<file path="src/rtl/div_arbiter.sv">
// div_arbiter: round-robin sequencer sharing one iterative divider among NREQ requesters.
// Optional WAIT-state timeout is built only when DIV_ARB_TIMEOUT_EN is defined.
module div_arbiter #(
  parameter int NREQ    = 4,
  parameter int DW      = 16,
  parameter int TIMEOUT = 64
) (
  input  logic               i_clk,
  input  logic               i_rst_n,
  input  logic [NREQ-1:0]    i_req,
  input  logic [NREQ*DW-1:0] i_a,
  input  logic [NREQ*DW-1:0] i_b,
  output logic [NREQ-1:0]    o_gnt,
  output logic               o_div_en,
  output logic [DW-1:0]      o_div_a,
  output logic [DW-1:0]      o_div_b,
  input  logic               i_div_fin,
  input  logic [DW-1:0]      i_div_result,
  output logic               o_rsp_vld,
  output logic [NREQ-1:0]    o_rsp_id,
  output logic [DW-1:0]      o_rsp_data,
  output logic               o_rsp_err,
  output logic               o_busy
);
  localparam int PW = (NREQ > 1) ? $clog2(NREQ) : 1;

  typedef enum logic [1:0] {
    IDLE  = 2'd0,
    ISSUE = 2'd1,
    WAIT  = 2'd2,
    RESP  = 2'd3
  } state_t;

  state_t            state, state_nxt;
  logic [PW-1:0]     ptr, ptr_nxt, sel_idx;
  logic [PW:0]       scan;
  logic              sel_found;
  logic [NREQ-1:0]   sel_gnt, cur_id, rsp_id;
  logic [DW-1:0]     sel_a, sel_b, div_a, div_b, rsp_data;
  logic              rsp_err;
  logic              b_zero;
  logic              timed_out;

  // First requester at or after ptr, scanning upward with wrap.
  always_comb begin
    sel_found = 1'b0;
    sel_idx   = '0;
    scan      = '0;
    for (int unsigned i = 0; i < NREQ; i++) begin
      scan = {1'b0, ptr} + (PW+1)'(i);
      if (scan >= (PW+1)'(NREQ)) scan = scan - (PW+1)'(NREQ);
      if (!sel_found && i_req[scan[PW-1:0]]) begin
        sel_found = 1'b1;
        sel_idx   = scan[PW-1:0];
      end
    end
    sel_gnt = '0;
    if (sel_found) sel_gnt[sel_idx] = 1'b1;
    sel_a   = i_a[32'(sel_idx)*DW +: DW];
    sel_b   = i_b[32'(sel_idx)*DW +: DW];
    ptr_nxt = (sel_idx == PW'(NREQ-1)) ? '0 : sel_idx + PW'(1);
  end

  assign b_zero = (div_b == '0);

`ifdef DIV_ARB_TIMEOUT_EN
  localparam int CW = (TIMEOUT > 1) ? $clog2(TIMEOUT) : 1;
  logic [CW-1:0] wait_cnt;

  // Cleared while in ISSUE so the count starts at zero on the first WAIT cycle.
  always_ff @(posedge i_clk or negedge i_rst_n) begin
    if (!i_rst_n)            wait_cnt <= '0;
    else if (state == ISSUE) wait_cnt <= '0;
    else if (state == WAIT)  wait_cnt <= wait_cnt + CW'(1);
  end

  assign timed_out = (state == WAIT) && (wait_cnt == CW'(TIMEOUT-1));
`else
  logic unused_timeout;
  assign unused_timeout = ^TIMEOUT;
  assign timed_out      = 1'b0;
`endif

  always_ff @(posedge i_clk or negedge i_rst_n) begin
    if (!i_rst_n) state <= IDLE;
    else          state <= state_nxt;
  end

  always_comb begin
    state_nxt = state;
    case (state)
      IDLE:    if (sel_found) state_nxt = ISSUE;
      ISSUE:   state_nxt = b_zero ? RESP : WAIT;
      WAIT:    if (i_div_fin || timed_out) state_nxt = RESP;
      RESP:    state_nxt = IDLE;
      default: state_nxt = IDLE;
    endcase
  end

  always_comb begin
    o_gnt     = '0;
    o_div_en  = 1'b0;
    o_rsp_vld = 1'b0;
    o_busy    = 1'b1;
    case (state)
      IDLE: begin
        o_busy = 1'b0;
        if (i_rst_n) o_gnt = sel_gnt;
      end
      ISSUE:   o_div_en  = !b_zero;
      RESP:    o_rsp_vld = 1'b1;
      default: ;
    endcase
  end

  always_ff @(posedge i_clk or negedge i_rst_n) begin
    if (!i_rst_n) begin
      ptr      <= '0;
      div_a    <= '0;
      div_b    <= '0;
      cur_id   <= '0;
      rsp_id   <= '0;
      rsp_data <= '0;
      rsp_err  <= 1'b0;
    end else begin
      case (state)
        IDLE: if (sel_found) begin
          div_a  <= sel_a;
          div_b  <= sel_b;
          cur_id <= sel_gnt;
          ptr    <= ptr_nxt;
        end
        ISSUE: if (b_zero) begin
          rsp_id   <= cur_id;
          rsp_data <= {1'b0, {(DW-1){1'b1}}};
          rsp_err  <= 1'b1;
        end
        WAIT: if (i_div_fin) begin
          rsp_id   <= cur_id;
          rsp_data <= i_div_result;
          rsp_err  <= 1'b0;
        end else if (timed_out) begin
          rsp_id   <= cur_id;
          rsp_data <= '0;
          rsp_err  <= 1'b1;
        end
        default: ;
      endcase
    end
  end

  assign o_div_a    = div_a;
  assign o_div_b    = div_b;
  assign o_rsp_id   = rsp_id;
  assign o_rsp_data = rsp_data;
  assign o_rsp_err  = rsp_err;

endmodule

</file>
<file path="config.mk">
export PLATFORM = ihp-sg13g2
export DESIGN_NAME = div_arbiter
export DESIGN_NICKNAME = d
export VERILOG_FILES = /design/src/rtl/div_arbiter.sv
export SDC_FILE = /design/constraint.sdc
export NUM_CORES = 1
export LEC_CHECK = 0
export ABC_AREA = 1
export BUFFER_PORTS_ARGS = -buffer_cell sg13g2_buf_2
export CORE_MARGIN = 25
export CORE_UTILIZATION = 30
export DETAILED_ROUTE_END_ITERATION = 16
export HOLD_SLACK_MARGIN = 0.15
export RECOVER_POWER = 25
export SYNTH_ARGS = -nofsm -noshare
export SYNTH_HDL_FRONTEND = slang
export SYNTH_SLANG_ARGS = --single-unit
</file>
<file path="constraint.sdc">
create_clock -name i_clk -period 2.4 [get_ports i_clk]
set_clock_uncertainty 0.2 [all_clocks]
set_input_delay 0.12 -clock i_clk [delete_from_list [all_inputs] [get_ports i_clk]]
set_output_delay 0.12 -clock i_clk [all_outputs]
set_load 0.02 [all_outputs]
</file>
## Word-level counts from Yosys, hierarchy flattened

Index checks and enable logic that the tools add are counted.

- Add/sub/neg operators: 8
- Magnitude comparators: 10
- Equality and inequality tests: 7
- Shift-type cells: 2
- Multiplexer cells: 42
- Reduce and logical (&&, ||, !) cells: 14

Operators with widths:

| cell | count |
|---|---|
| $shiftx A64 B7 Y16 | 2 |
| $mux W16 | 2 |
| $pmux W16 S2 | 1 |
| $mux W2 | 11 |
| $mux W4 | 5 |
| $logic_not A16 Y1 | 1 |
| $lt A2 B3 Y1 const B | 5 |
| $mux W1 | 15 |
| $ge A3 B3 Y1 const B | 3 |
| $bmux W1 S2 | 4 |
| $pmux W2 S4 | 1 |
| $pmux W4 S2 | 1 |
| $sub A2 B1 Y2 const B | 4 |
| $add A2 B2 Y3 const B | 2 |
| $eq A2 B2 Y1 const B | 3 |
| $ne A2 B2 Y1 const B | 3 |
| $logic_and A1 B1 Y1 | 4 |
| $logic_not A1 Y1 | 4 |
| $reduce_and A2 Y1 | 2 |
| $add A2 B1 Y3 const B | 1 |
| $ge A2 B3 Y1 const B | 1 |
| $reduce_and A3 Y1 | 1 |
| $add A2 B1 Y2 const B | 1 |
| $demux W1 S2 | 1 |
| other kinds (5) | 5 |

- Flip-flop bits (word level): 61
- Word-level logic and storage cells: 91

## Depth between registers and ports, before layout

Gate-level depths: netlist of run 1.

- Depth after elaboration: 21
- Gate-level depth with buffers: 16
- Mapped depth without buffers: 13

## Worst setup path after synthesis of run 1

No wires, ideal clock.

- Kind: flip-flop to output port
- Start: register ptr[0]
- End: output o_gnt[0]
- Arrival: 1.264 ns
- Slack: 0.816 ns
- Stages on the path, launching flop included: 12
- Cell sequence: dfrbpq_1 > buf_8 > buf_8 > xnor2_1 > nor2_2 > o21ai_1 > nand2_1 > nor2b_2 > buf_8 > buf_2 > nand3_1 > nor2b_1

- Word-level cells in the longest chain between the ends: 21
- Elaborated cells between the ends (all ways): 45
- Those cells by class: add/sub (7); order compare (6); mux (25); reduce/logical (7)

Ends and longest elaborated chain:

| item | RTL line | RTL |
|---|---|---|
| from (decl) | 35 | `logic [PW-1:0] ptr, ptr_nxt, sel_idx;` |
| from (signal assigned) | 131 | `ptr <= ptr_nxt;` |
| parallel branches: the longest is 18 deep, another holds $add A2 B1 Y3 | n/a |  |
| $mux W4 * | 58 | `if (sel_found) sel_gnt[sel_idx] = 1'b1;` |
| $mux W4 * | 108 | `if (i_rst_n) o_gnt = sel_gnt;` |
| $mux W4 * | 105 | `case (state)` |
| to (decl) | 13 | `output logic [NREQ-1:0] o_gnt,` |

Every way passes the cells marked *. The select of a mux whose other input is x is not followed.

## Final worst setup path of run 1

- Start: register ptr[0]
- End: register div_b[12] (netlist: o_div_b[12])

- Word-level cells in the longest chain between the ends: 15
- Elaborated cells between the ends (all ways): 39
- Those cells by class: add/sub (7); order compare (4); shift (1); mux (20); reduce/logical (7)

Ends and longest elaborated chain:

| item | RTL line | RTL |
|---|---|---|
| parallel branches: the longest is 15 deep, another holds $add A2 B1 Y3 | n/a |  |
| to (signal assigned) | 129 | `div_b <= sel_b;` |
| to (decl) | 39 | `logic [DW-1:0] sel_a, sel_b, div_a, div_b, rsp_data;` |

Parallel ways; which one is timed is not known. The select of a mux whose other input is x is not followed.
A chain may end at the register's enable or synchronous reset.

==> metrics.txt, run 1 <==
NumNets Final=1,054; setup total negative slack=0 ns; RSZ-0062 raised after global routing=false; DR WL/cell=~29 µm; Hold WS=0.156 ns; Critical Path End Type=register; Metal3 Use GR=0.133; pins over their fanout limit=1; Std-Cell Core Area=22,400 µm²; Ports=~210; Final GP Congestion=0.597; Worst Max-Slew Pin Slew=0.249 ns; Final WS setup=0.170 ns; final setup violation count=0; final antenna-violating net count=0; cell family with most CP delay=buffers and inverters; Max Cap Violations=0; Stages on worst setup path=16; I/O Buffers=210; Tmin final=2.23 ns; diodes inserted=0; post-synthesis simple-gate area fraction=0.343; failing checks=fanout limit; GRT Metal4 Usage=0; # rows=39; CTS tree=done; die area=~40,000 µm²; all-layer global routing usage=0.0839; Worst EP required=2.37 ns; DR vias/cell=5.44; Worst Hold Class=reg -> reg; kind of critical path=reg -> reg; vias=slightly below 5,000; CP max stage cell=dlygate4sd3_1; largest net degree at the start of global routing=17; grt peak-use layer=Metal2; cell area after placement=8890 µm²; worst-case reg-to-reg path depth=16; Critical Path Source Type=register; die span in x=202 µm; TritonCTS Buffers=17; hold path depth=2; detailed router's first-iteration violation count=250; vias in the first global route=~5,100; CP cell instances=inv_4, buf_1, nand2_1, nand2_1, nand2_1, nor2_1, nand2_1, nand2_1, nand2_1, nand2_2, buf_2, buf_1, nand3_1, nor2b_1, a21oi_1, dlygate4sd3_1; Critical Path AT=between 2 and 2.5 ns; hold violation count in the final report=0; first-pass GRT wire length=38,300 µm; CTS H-tree lvls=4; relative slew slack=0.901; gate count after technology mapping=526; distinct cell type count after synthesis=25; WL final=26,300 µm; post-DP HPWL=19,700 µm; Seq/Total Area, Yosys=0.430; post-synthesis net count=677; mux share of post-synthesis cell area=0.00261; Starting Density=0.311; Crit path top cell by count=nand2_1; largest family of logic cells by synthesized area=simple AND/OR/NAND/NOR gates; flops & latches, synth=61; Final Slew Violations=0; tap cells=0; CP Buf/Inv Count=5; CTS max path bufs=2; Post-route DRC=0; Clock transition at path regs=0.03 ns; DR pass1 iterations=4; final worst-path cycle share=0.929; CP max stage delay=0.37 ns; post-synthesis xor/xnor area fraction=0.00418; Mapped Area=6950 µm²; Area Growth Syn to Fin=66.4%; initial antenna violation count=0; Die H=~200 µm; Clock Latency Late Sink=approximately 0.29 ns; final instance area=11,600 µm²; Yosys warnings=1; GR Overflow Total=0; compound-cell area share of the yosys netlist=0.115; share of layout cells above drive strength 1=0.252; Root Buffer Master=buf_8; DP Worst Slack=0.398 ns; Sink Count=61; Max Freq=448 MHz; Max FO, Critical Path=8; Mapped Avg Cell Area=around 13 µm²; outcome=finished, violations left; Metal2 Use GR=0.211
-- cells by family after synthesis --
logic type,after synthesis
AO/OA/AOI/OAI,85
XOR/XNOR,2
buffers and inverters,90
multiplexers,1
flip-flops,61
AND/OR/NAND/NOR,287
-- worst register-to-register path: cells and delay by family, from the launching register on --
kind            cells  stage delay, ns
flops               1            0.23
simple gates       10            0.79
buf+inv             5            0.84
compound gates      1            0.07
-- layer usage --
metal,vias up,wire [µm]
Metal1,2531,-
Metal2,2257,13800
Metal3,126,11700
Metal4,0,783
Metal5,-,0
-- synth_stat cells, drive strengths merged --
cell type / n / area [µm²]
nand3: 104 / 943
mux2: 1 / 18.1
buf: 36 / 432
xnor2: 1 / 14.5
nor2: 66 / 494
dfrbpq: 61 / 2990
a21oi: 57 / 517
nand2b: 3 / 27.2
inv: 54 / 299
and4: 1 / 14.5
nor4: 4 / 43.5
a22oi: 15 / 163
nand4: 1 / 10.9
nand2: 78 / 577
xor2: 1 / 14.5
nor2b: 29 / 267
nor3: 1 / 9.07
o21ai: 13 / 118
-- layout by cell type, fill, tap and decap left out, types with 3 or more instances in the layout --
cell type      instances
nor2_2                 4
nor4_1                 4
buf_1                 78
dfrbpq_1              60
o21ai_1               13
nand2_1               75
nor2b_1               28
nand2b_1               3
a22oi_1               15
nand3_1              104
buf_2                199
nor2_1                62
a21oi_1               57
nand2_2                3
dlygate4sd3_1        115
buf_16                16
inv_1                 56
-- what timing repair did --
action,4_1_cts,5_1_grt
hold buffers,115,0
resized for setup,0,16
endpoints found under the setup margin,0,34
setup buffers,0,6
endpoints found under the hold margin,80,0
-- through the flow --
stage | cells | util
2_1_floorplan | 526 | -
3_3_place_gp | 763 | 0.398
3_5_place_dp | 763 | 0.398
4_1_cts | 898 | 0.516
5_1_grt | 904 | 0.517
6_report | 904 | 0.517
-- state kept, by name (all words and copies together) (netlist names) --
signal	flops
o_rsp_err	1
o_rsp_data	16
cur_id	4
state	2
o_div_a	16
o_div_b	16
o_rsp_id	4
ptr	2
-- area by class of cell --
| class | instances | area [µm²] |
|---|---|---|
| Clock buffer | 17 | 749 |
| Fill cell | 1295 | 10800 |
| Sequential cell | 61 | 2990 |
| Timing Repair Buffer | 394 | 4280 |
| Inverter | 54 | 299 |
| Multi-Input combinational cell | 375 | 3230 |
| Clock inverter | 3 | 16.3 |
-- final timing paths --
| kind | from | end | slack [ns] |
|---|---|---|---|
| min in group asynchronous | i_rst_n | o_rsp_data[11] | 0.38 |
| setup reg to reg | ptr[0] | o_div_b[12] | 0.17 |
| setup / recovery | ptr[0] | o_div_b[12] | 0.17 |
| hold reg to reg | o_div_b[9] | o_div_b[9] | 0.16 |
| max in group asynchronous | i_rst_n | o_div_b[11] | 0.99 |
| hold / removal | o_div_b[9] | o_div_b[9] | 0.16 |
Power of run 1 is left out: the tool's default activity adds up to more than one toggle a clock period on the data nets, which glitch-free logic cannot reach.
==> run 2: changes to the inputs <==
CORE_UTILIZATION = 34   (was 30)
MAX_ROUTING_LAYER = Metal4   (was unset)
SLEW_MARGIN = 25   (was unset)
==> run 2 against run 1 <==
  * The flow still finishes with violations (fanout limit)
  * Flip-flop and latch count did not move
  * Global-route usage rose by 5.3 points
  * Non-clock buffer count rose by 34
  * Highest routed layer unchanged
  * Via count rose by 6.2%
  * Count of clock-buffer cells in the layout did not move
  * Core utilization rose by 8.9 points
  * First-iteration DRC count rose by 67%
  * Worst setup slack got worse by 0.0079 ns
  * Critical endpoint is now o_div_b[7]
  * Register-to-register slack barely moved
==> metrics.txt, run 2 (same netlist as run 1, synthesis figures left out) <==
Worst Max-Slew Pin Slew=0.252 ns (+0.00244 ns); post-DP HPWL=19,800 µm (about the same); Final Slew Violations=0 (unchanged); die span in x=193 µm (-4.6%); tap cells=0 (unchanged); CTS H-tree lvls=4 (unchanged); Final GP Congestion=0.782 (+31%); GR Overflow Total=0 (unchanged); Tmin final=2.24 ns (+0.00789 ns); NumNets Final=1,088 (+3.2%); pins over their fanout limit=1 (unchanged); final setup violation count=0 (unchanged); Die H=193 µm (-4.6%); largest net degree at the start of global routing=17 (unchanged); Critical Path Source Type=register; vias in the first global route=5,340 (+4.3%); # rows=37 (-5.1%); commonest non-fill, non-tap cell in the layout=buf_2; all-layer global routing usage=0.137 (+0.0532); CTS tree=done; Worst Hold Class=reg -> reg; final antenna-violating net count=0 (unchanged); Critical Path AT=2.21 ns (about the same); Area Growth Syn to Fin=73.4%; detailed router's first-iteration violation count=417 (+67%); DR pass1 iterations=4 (unchanged); first-pass GRT wire length=40,500 µm (+5.7%); DR vias/cell=5.57 (+2.4%); Std-Cell Core Area=19,900 µm² (-11%); TritonCTS Buffers=17 (unchanged); Max FO, Critical Path=8 (unchanged); Sink Count=61 (unchanged); share of layout cells above drive strength 1=0.231 (-0.0209); Worst EP required=2.37 ns (about the same); relative slew slack=0.900 (-0.000974); setup total negative slack=0 ns (unchanged); diodes inserted=0 (unchanged); vias=5,220 (+6.2%); failing checks=fanout limit; r2r setup slk=0.16 ns (about the same); WL final=27,500 µm (+4.6%); CTS max path bufs=2 (unchanged); Post-route DRC=0 (unchanged); die area=37,200 µm² (-8.9%); Clock transition at path regs=0.03 ns (about the same); I/O Buffers=210 (unchanged); most frequent cells in the layout=buf_2, dlygate4sd3_1, nand3_1, buf_1, nand2_1; kind of critical path=reg -> reg; DR WL/cell=29.3 µm (+0.76%); hold violation count in the final report=0 (unchanged); Max Cap Violations=0 (unchanged); final worst-path cycle share=0.933 (+0.00329); Critical Path End Type=register; outcome=finished, violations left; Max Freq=447 MHz (-0.35%); initial antenna violation count=0 (unchanged); Starting Density=0.350 (+0.0389); Ports=211 (unchanged); Root Buffer Master=buf_8; Clock Latency Late Sink=0.29 ns (about the same)
run 2: cell count changes in the layout (fill, tap and decap cells not counted):
cell	delta
nand2_1	-1
buf_4	-1
buf_2	-11
dlygate4sd3_1	+29
nand2_2	+1
buf_1	+17
run 2: stage by stage:
stage | hold WS [ns] | worst slack, ns | util | instance area (µm²) | cells
3_5_place_dp | 0.0814 | 0.324 | 0.448 | 8890 | 764
4_1_cts | 0.154 | 0.0165 | 0.604 | 12000 | 928
6_report | 0.159 | 0.162 | 0.606 | 12100 | 938
5_1_grt | 0.207 | -0.00179 | 0.606 | 12100 | 938
2_1_floorplan | 0.0170 | 0.816 | - | 6950 | 526
3_3_place_gp | 0.0781 | 0.442 | 0.448 | 8890 | 764
run 2: worst max-delay path, stage by stage, from the launching register on:
cell	delay [ns]
dfrbpq_2	0.21
inv_4	0.04
buf_1	0.14
nand2_1	0.07
nand2_1	0.05
nor2b_1	0.05
o21ai_1	0.15
nand2_1	0.10
nor2b_2	0.13
buf_1	0.17
buf_2	0.16
nand3_1	0.10
nand2_1	0.06
nor2b_1	0.04
a21oi_1	0.08
dlygate4sd3_1	0.38
run 2: final cells by class:
type / count / area, µm²
Clock buffer: 17 / 749
Clock inverter: 3 / 16.3
Fill cell: 1073 / 7820
Inverter: 54 / 299
Multi-Input combinational cell: 375 / 3240
Sequential cell: 61 / 2990
Timing Repair Buffer: 428 / 4760
run 2: worst paths after layout:
kind,start,to,depth (start not counted)
hold reg to reg,state[0],state[1],2
hold / removal,state[0],state[1],2
min in group asynchronous,i_rst_n,o_div_b[0],2
setup reg to reg,ptr[0],o_div_b[7],15
max in group asynchronous,i_rst_n,o_rsp_data[13],5
setup / recovery,ptr[0],o_div_b[7],15
run 2: per-layer routing:
layer | GRT usage | wire, µm | vias to the layer above
Metal3 | 0.143 | 11500 | 193
Metal5 | - | 0 | -
Metal2 | 0.258 | 14900 | 2421
Metal4 | 0.00837 | 1200 | 0
Metal1 | - | - | 2606
run 2: repair_timing:
item,4_1_cts,5_1_grt
resized for setup,0,17
setup buffers,0,10
endpoints found under the setup margin,0,25
endpoints found under the hold margin,73,0
hold buffers,144,0
Power of run 2 is left out for the same reason.
==> run 3: changes to the inputs <==
RECOVER_POWER = unset   (was 25)
==> run 3 against run 2 <==
  * The run still ends with fanout limit unresolved
  * Die area unchanged
  * Final cell count did not move
  * Worst hold slack hardly changed
  * Cell area rose by 0.57%
  * Flip-flop and latch count did not move
  * Via count is essentially flat
  * Non-clock buffer count did not move
  * Highest routed layer unchanged
==> metrics.txt, run 3 (same netlist as run 1, synthesis figures left out) <==
hold violation count in the final report=0 (unchanged); Max FO, Critical Path=8 (unchanged); vias in the first global route=5,340 (unchanged); final core utilization=0.610 (+0.00347); first-pass GRT wire length=40,500 µm (unchanged); die area=37,200 µm² (unchanged); relative slew slack=0.898 (-0.00192); Max Freq=448 MHz (+0.17%); Tmin final=2.23 ns (-0.00386 ns); Final GP Congestion=0.782 (unchanged); Placed Cells=764 (unchanged); TritonCTS Buffers=17 (unchanged); outcome=finished, violations left; CTS tree=done; Root Buffer Master=buf_8; detailed router's first-iteration violation count=387 (-7.2%); DR pass1 iterations=4 (unchanged); most frequent cells in the layout=buf_2, dlygate4sd3_1, nand3_1, nand2_1, nor2_1; die span in x=193 µm (unchanged); CTS max path bufs=2 (unchanged); Ports=211 (unchanged); initial antenna violation count=0 (unchanged); share of layout cells above drive strength 1=0.272 (+0.0405); post-DP HPWL=19,800 µm (unchanged); Post-route DRC=0 (unchanged); kind of critical path=reg -> reg; Area Growth Syn to Fin=74.4%; DR vias/cell=5.56 (about the same); GR Overflow Total=0 (unchanged); # rows=37 (unchanged); Worst Max-Slew Pin Slew=0.256 ns (+0.00481 ns); diodes inserted=0 (unchanged); Routed Metal3 length=11,500 µm (+0.52%); final non-filler cell total=938 (unchanged); Clock Latency Late Sink=0.29 ns (about the same); largest net degree at the start of global routing=17 (unchanged); r2r setup slk=0.17 ns (about the same); commonest non-fill, non-tap cell in the layout=buf_2; vias=5,215 (-0.096%); Std-Cell Core Area=19,900 µm² (unchanged); failing checks=fanout limit; Sink Count=61 (unchanged); Critical Path Source Type=register; Critical Path End Type=register; final worst-path cycle share=0.931 (-0.00161); Die H=193 µm (unchanged); tap cells=0 (unchanged); Clock transition at path regs=0.03 ns (about the same); DR WL/cell=29.4 µm (+0.21%); Final Slew Violations=0 (unchanged); Metal2 WL=14,800 µm (-0.26%); Max Cap Violations=0 (unchanged); Worst EP required=2.37 ns (about the same); final antenna-violating net count=0 (unchanged); NumNets Final=1,088 (unchanged); Critical Path AT=2.21 ns (about the same); CTS H-tree lvls=4 (unchanged); pins over their fanout limit=1 (unchanged); Starting Density=0.350 (unchanged); final setup violation count=0 (unchanged); I/O Buffers=210 (unchanged); Metal4 WL=1240 µm (+3.0%); WL final=27,600 µm (+0.21%); Worst Hold Class=reg -> reg; all-layer global routing usage=0.137 (unchanged)
run 3: cell count changes in the layout (fill, tap and decap cells not counted):
cell	delta
buf_2	+38
buf_1	-38
run 3: routing by layer:
metal,track usage,part of all wire
Metal2,0.258,0.54
Metal4,0.00837,0.045
Metal5,-,0
Metal3,0.143,0.42
run 3: critical path, stage by stage (launching register included):
cell           delay, ns
dfrbpq_2            0.21
inv_4               0.04
buf_1               0.14
nand2_1             0.07
nand2_1             0.05
nor2b_1             0.05
o21ai_1             0.15
nand2_1             0.10
nor2b_2             0.13
buf_1               0.17
buf_2               0.16
nand3_1             0.10
nand2_1             0.06
nor2b_1             0.04
a21oi_1             0.08
dlygate4sd3_1       0.38
run 3: final timing paths:
| check | startpoint | end | cells after the start |
|---|---|---|---|
| max in group asynchronous | i_rst_n | o_rsp_data[13] | 5 |
| min in group asynchronous | i_rst_n | o_div_a[14] | 2 |
| hold / removal | state[0] | state[1] | 2 |
| setup reg to reg | ptr[0] | o_div_b[7] | 15 |
| setup / recovery | ptr[0] | o_div_b[7] | 15 |
| hold reg to reg | state[0] | state[1] | 2 |
run 3: final cells by class:
cell class,count,area (µm²)
clock inverters,3,16.3
multi-input cells,375,3240
fillers,1053,7750
clock buffers,17,749
repair buffers,428,4830
flip-flops and latches,61,2990
inverters,54,299
run 3: metrics by stage:
step	hold slack, ns	setup WS [ns]	area (µm²)	TNS, ns
after floorplan	0.0170	0.816	6950	0
after global placement	0.0781	0.442	8890	0
after detailed placement	0.0814	0.324	8890	0
after CTS	0.154	0.0165	12000	0
after global routing	0.207	-0.00179	12100	-0.00349
final	0.159	0.166	12100	0
run 3: timing repair:
item                                    in CTS  in global routing
hold buffers                               144                  0
resized for setup                            0                 17
endpoints found under the setup margin       0                 25
endpoints found under the hold margin       73                  0
setup buffers                                0                 10
Power of run 3 is left out for the same reason.
